$ cat src/rtl/fpu_issue_pipe.sv
// Multi-cycle FP execution pipe with a destination scoreboard. Results shift through
// STAGES registers toward writeback and are forwarded back to execute while in flight.
module fpu_issue_pipe #(
  parameter int DATA_W      = 32,
  parameter int ADDR_W      = 5,
  parameter int STAGES      = 3,
  parameter int ZERO_REG_EN = 0
) (
  input  logic                  clk,
  input  logic                  reset,
  input  logic                  issue_valid,
  output logic                  issue_ready,
  input  logic [ADDR_W-1:0]     issue_rd,
  input  logic [DATA_W-1:0]     issue_data,
  input  logic [ADDR_W-1:0]     rs1_addr,
  input  logic [ADDR_W-1:0]     rs2_addr,
  output logic                  fwd1_hit,
  output logic [DATA_W-1:0]     fwd1_data,
  output logic                  fwd2_hit,
  output logic [DATA_W-1:0]     fwd2_data,
  input  logic                  flush,
  output logic                  wb_valid,
  input  logic                  wb_ready,
  output logic [ADDR_W-1:0]     wb_rd,
  output logic [DATA_W-1:0]     wb_data,
  output logic [2**ADDR_W-1:0]  pending,
  output logic [3:0]            inflight
);

  localparam int LAST = STAGES - 1;

  typedef struct packed {
    logic              valid;
    logic [ADDR_W-1:0] rd;
    logic [DATA_W-1:0] data;
  } entry_t;

  entry_t st [STAGES];
  entry_t in_entry;
  logic   advance;
  logic   waw;
  logic   accept;

  // An entry takes part in scoreboarding and forwarding unless it targets the hardwired zero register.
  function automatic logic tracked(entry_t e);
    return e.valid && !((ZERO_REG_EN != 0) && (e.rd == '0));
  endfunction

  assign wb_valid = st[LAST].valid;
  assign wb_rd    = st[LAST].rd;
  assign wb_data  = st[LAST].data;

  assign advance     = !(wb_valid && !wb_ready);
  assign waw         = pending[issue_rd];
  assign issue_ready = advance && !waw && !flush;
  assign accept      = issue_valid && issue_ready;
  assign in_entry    = '{valid: 1'b1, rd: issue_rd, data: issue_data};

  // Scoreboard is derived from the stage contents, so set, clear and flush stay consistent by construction.
  always_comb begin
    // NOTE: every always_comb output gets a default first so no path leaves it unassigned (no latch).
    pending  = '0;
    inflight = '0;
    for (int i = 0; i < STAGES; i++) begin
      if (tracked(st[i])) pending[st[i].rd] = 1'b1;
      if (st[i].valid)    inflight = inflight + 4'd1;
    end
  end

  // WAW blocking guarantees at most one match per lookup, so an OR of gated data is a one-hot mux.
  always_comb begin
    fwd1_hit  = 1'b0;
    fwd1_data = '0;
    fwd2_hit  = 1'b0;
    fwd2_data = '0;
    for (int i = 0; i < STAGES; i++) begin
      if (tracked(st[i]) && (st[i].rd == rs1_addr)) begin
        fwd1_hit  = 1'b1;
        fwd1_data = fwd1_data | st[i].data;
      end
      if (tracked(st[i]) && (st[i].rd == rs2_addr)) begin
        fwd2_hit  = 1'b1;
        fwd2_data = fwd2_data | st[i].data;
      end
    end
  end

  // Flush kills every speculative stage; the last stage is only ever vacated by its own commit.
  always_ff @(posedge clk or negedge reset) begin
    if (!reset) begin
      for (int i = 0; i < STAGES; i++) st[i] <= '0;
    end else if (advance) begin
      // NOTE: state registers use non-blocking assignment so every stage samples its neighbour's pre-edge value.
      st[0] <= accept ? in_entry : '0;
      for (int i = 1; i < STAGES; i++) st[i] <= flush ? '0 : st[i-1];
    end else if (flush) begin
      for (int i = 0; i < LAST; i++) st[i] <= '0;
    end
  end

endmodule

$ cat config.mk
export PLATFORM = ihp-sg13g2
export DESIGN_NAME = fpu_issue_pipe
export DESIGN_NICKNAME = d
export VERILOG_FILES = /design/src/rtl/fpu_issue_pipe.sv
export SDC_FILE = /design/constraint.sdc
export NUM_CORES = 1
export LEC_CHECK = 0
export ABC_CLOCK_PERIOD_IN_PS = 4100
export BUFFER_PORTS_ARGS = -buffer_cell sg13g2_buf_1
export CAP_MARGIN = 25
export CORE_MARGIN = 20
export CORE_UTILIZATION = 34
export CTS_BUF_LIST = sg13g2_buf_4
export CTS_CLUSTER_DIAMETER = 40
export DETAILED_ROUTE_END_ITERATION = 8
export SYNTH_ARGS = -nofsm -noshare
export SYNTH_HDL_FRONTEND = slang
export SYNTH_SLANG_ARGS = --single-unit
$ cat constraint.sdc
create_clock -name clk -period 4.1 [get_ports clk]
set_input_delay 0.82 -clock clk [delete_from_list [all_inputs] [get_ports clk]]
set_output_delay 0.82 -clock clk [all_outputs]
set_load 0.02 [all_outputs]
==> flow_summary.json <==
{
  "grt_pass1_vias": 8239,
  "slowest_delay_ns": 0.49,
  "antenna_found_initial": 0,
  "ys_seq_area_share_pct": 38.8,
  "drv_slew": 0,
  "diodes": 0,
  "drc": 0,
  "die_area_um2": 60400,
  "run_status": "finished with violations",
  "metal4_length_mm": 1.91,
  "setup_viol": 0,
  "die_h_um": 246,
  "cts_tree": "done",
  "grt_max_degree": 17,
  "place_congestion": 0.555,
  "crit_chain": "buf_1, xnor2_1, nand4_1, nor3_1, buf_1, buf_1, a22oi_1, nand2_1, buf_1",
  "clock_sinks": 114,
  "synth_area_leader_cell": "dfrbpq_1",
  "dp_slack_ns": 0.763,
  "wl_metal2_mm": 20.0,
  "drtPass1Iterations": 5,
  "io_pins": 193,
  "vias": 8150,
  "cp-end-kind": "output pin",
  "initial_core_util_pct": 35.0,
  "hold_path.class": "reg2reg",
  "post-dp-hpwl_mm": 31.6,
  "cp_max_fo": 8,
  "drt-vias-per-instance": 6.37,
  "cts_hold_buf": 0,
  "insertion_delay_ns": 0.39,
  "fp.dieW_um": 246,
  "startpoint_type": "input port",
  "synth_flop_cell": "dfrbpq_1",
  "skew_ns": 0.0146,
  "power.leakage_uw": 1.62,
  "num_rows": 53,
  "wl_per_cell_um": 31.2,
  "yosysTopAreaCellShare_pct": 38.8,
  "power_switching_uw": 508,
  "powerDensity_nw_per_um2": 162,
  "portBuffers": 190,
  "worstMarginPinSlew_ns": 0.582,
  "synth_area_leaders": "dfrbpq_1 39%, nand2_1 13%, a22oi_1 6.0%",
  "drv_fanout": 1,
  "drive_above_1_share_pct": 5.23,
  "pwr-share-comb_pct": 8.3,
  "yosysUniqueCellTypes": 37,
  "seq_power_share_pct": 61.6,
  "wl_metal3_mm": 17.9,
  "fin_crit_sh_pct": 81.2,
  "syn_area_um2": 14400,
  "syn2layout_area_growth_pct": 11.1,
  "synth_seq_cells": 114,
  "required_ns": 3.28,
  "num_tap_cells": 0,
  "cpMostUsedCell": "buf_1",
  "cts_buffers": 49,
  "p_sw_share_pct": 19.6,
  "synthCells": 1045,
  "drt_iter0_drc": 626,
  "clkTransAtPathRegs_ns": 0.03,
  "finalPower_uw": 2590,
  "cap_violations": 0,
  "ctsHtreeMaxLevel": 5,
  "grt_first_pass_wirelength_mm": 60.0,
  "cts_resized": 0,
  "min_period_ns": 3.33,
  "nets": 1320,
  "root_buffer": "buf_4",
  "critPathKind": "in2out",
  "ant_nets": 0,
  "ys_warn_count": 1,
  "max-vdd-ir-drop_v": 0.00415,
  "fin_ws_ns": 0.772,
  "syn_avg_cell_area_um2": 13.8,
  "violations": "max-fanout violations",
  "wl_mm": 39.9,
  "overflow": 0,
  "fmaxAchievable_mhz": 301,
  "clock_power_share_pct": 30.0,
  "max-clock-path-buffers": 3,
  "power.internal_uw": 2080,
  "finalHoldViolCount": 0,
  "crit_slowest_cell": "nor3_1",
  "grt.total_usage_pct": 8.63,
  "design.core.area_um2": 41200,
  "rsz0062_at_grt": "false",
  "critPathArrivalTime_ns": 2.51,
  "cts_setup_buffers": 0,
  "max_slew_margin_pct": 76.8,
  "tns_ns": 0
}
==> kinds of logic (layout without fill, tap and decap cells) <==
group / Yosys count / in the layout / share of synthesized area, %
XOR/XNOR: 32 / 32 / 3.23
AO/OA/AOI/OAI: 213 / 213 / 15.8
flip-flops: 114 / 114 / 38.8
other: 1 / 2 / 0.0504
AND/OR/NAND/NOR: 530 / 530 / 31.1
multiplexers: 2 / 2 / 0.252
buffers and inverters: 153 / 387 / 10.8
==> Yosys cell counts, types with 19 or more instances <==
master and n:
nor2_1 19, dfrbpq_1 114, o21ai_1 42, nand3_1 72, nand2b_1 45, and2_1 53
a22oi_1 80, a21o_1 40, nand4_1 26, xnor2_1 20, a21oi_1 42, nand2_1 258
buf_1 97
==> metal layers <==
metal,global-route usage [%],part of all wire (%),up-vias
Metal1,-,-,4058
Metal2,21.1,50,3814
Metal3,13.9,45,271
Metal4,0.309,4.8,7
Metal5,0,0.14,-
==> sequential cells by signal (all words and copies together) (netlist names) <==
signal / cells
wb_rd: 5
wb_valid: 1
st: 76
wb_data: 32
==> power by group through the flow <==
stage	clock network (uW)	registers, uW	logic (uW)
2_1_floorplan	0	1600	163
3_3_place_gp	0	1610	212
3_5_place_dp	0	1610	215
4_1_cts	787	1600	216
5_1_grt	846	1600	239
6_report	779	1600	216
==> worst max-delay path, delay by kind of cell <==
kind | cells | cell delay, ns
compound gates | 1 | 0.11
xor+xnor | 1 | 0.12
buf+inv | 4 | 0.78
simple gates | 3 | 0.68
==> worst paths after layout <==
path                       cells past startpoint  slack [ns]         from            end
max in group asynchronous                      5        2.33        reset         st[76]
min reg2reg                                    2        0.30     wb_rd[1]       wb_rd[1]
min in group asynchronous                      1        0.73        reset         st[96]
min                                            2        0.30     wb_rd[1]       wb_rd[1]
max reg2reg                                   12        1.53      st[111]         st[92]
max                                            9        0.77  rs2_addr[2]  fwd2_data[26]
==> stage by stage <==
step	instances	area [um^2]	hold WS, ns	utilization [%]
final	1280	16000	0.299	38.9
after global routing	1280	16000	0.324	38.9
after CTS	1280	16000	0.303	38.9
after detailed placement	1217	15200	0.294	36.9
after global placement	1217	15200	0.295	36.9
after floorplan	1046	14400	0.281	-
==> cells in the final DEF (no fill, tap or decap), types with 2 or more instances in the layout <==
| cell | synthesis | routed |
|---|---|---|
| buf_1 | 97 | 306 |
| nand2_1 | 258 | 258 |
| dfrbpq_1 | 114 | 114 |
| a22oi_1 | 80 | 80 |
| nand3_1 | 72 | 72 |
| and2_1 | 53 | 53 |
| buf_4 | 16 | 51 |
| nand2b_1 | 45 | 45 |
| a21oi_1 | 42 | 42 |
| o21ai_1 | 42 | 42 |
| a21o_1 | 40 | 40 |
| nand4_1 | 26 | 26 |
| inv_1 | 11 | 25 |
| xnor2_1 | 20 | 20 |
| nor2_1 | 19 | 19 |
| nor3_1 | 12 | 12 |
| xor2_1 | 12 | 12 |
| nor2b_1 | 11 | 11 |
| a221oi_1 | 8 | 8 |
| and4_1 | 5 | 5 |
| and3_1 | 5 | 5 |
| buf_2 | 13 | 5 |
| nor2b_2 | 4 | 4 |
| or2_1 | 4 | 4 |
| or3_1 | 4 | 4 |
| nor4_1 | 4 | 4 |
| nor2_2 | 2 | 2 |
| mux2_1 | 2 | 2 |
| nor4_2 | 2 | 2 |
| tielo | 1 | 2 |
==> final cells by class <==
type                            instances  area [um^2]
Fill cell                            2730        25200
Clock inverter                         14         76.2
Tie cell                                2         14.5
Sequential cell                       114         5580
Inverter                               11         59.9
Timing Repair Buffer                  313         2300
Clock buffer                           49          711
Multi-Input combinational cell        777         7250
Power figures use the tool's default switching activity.
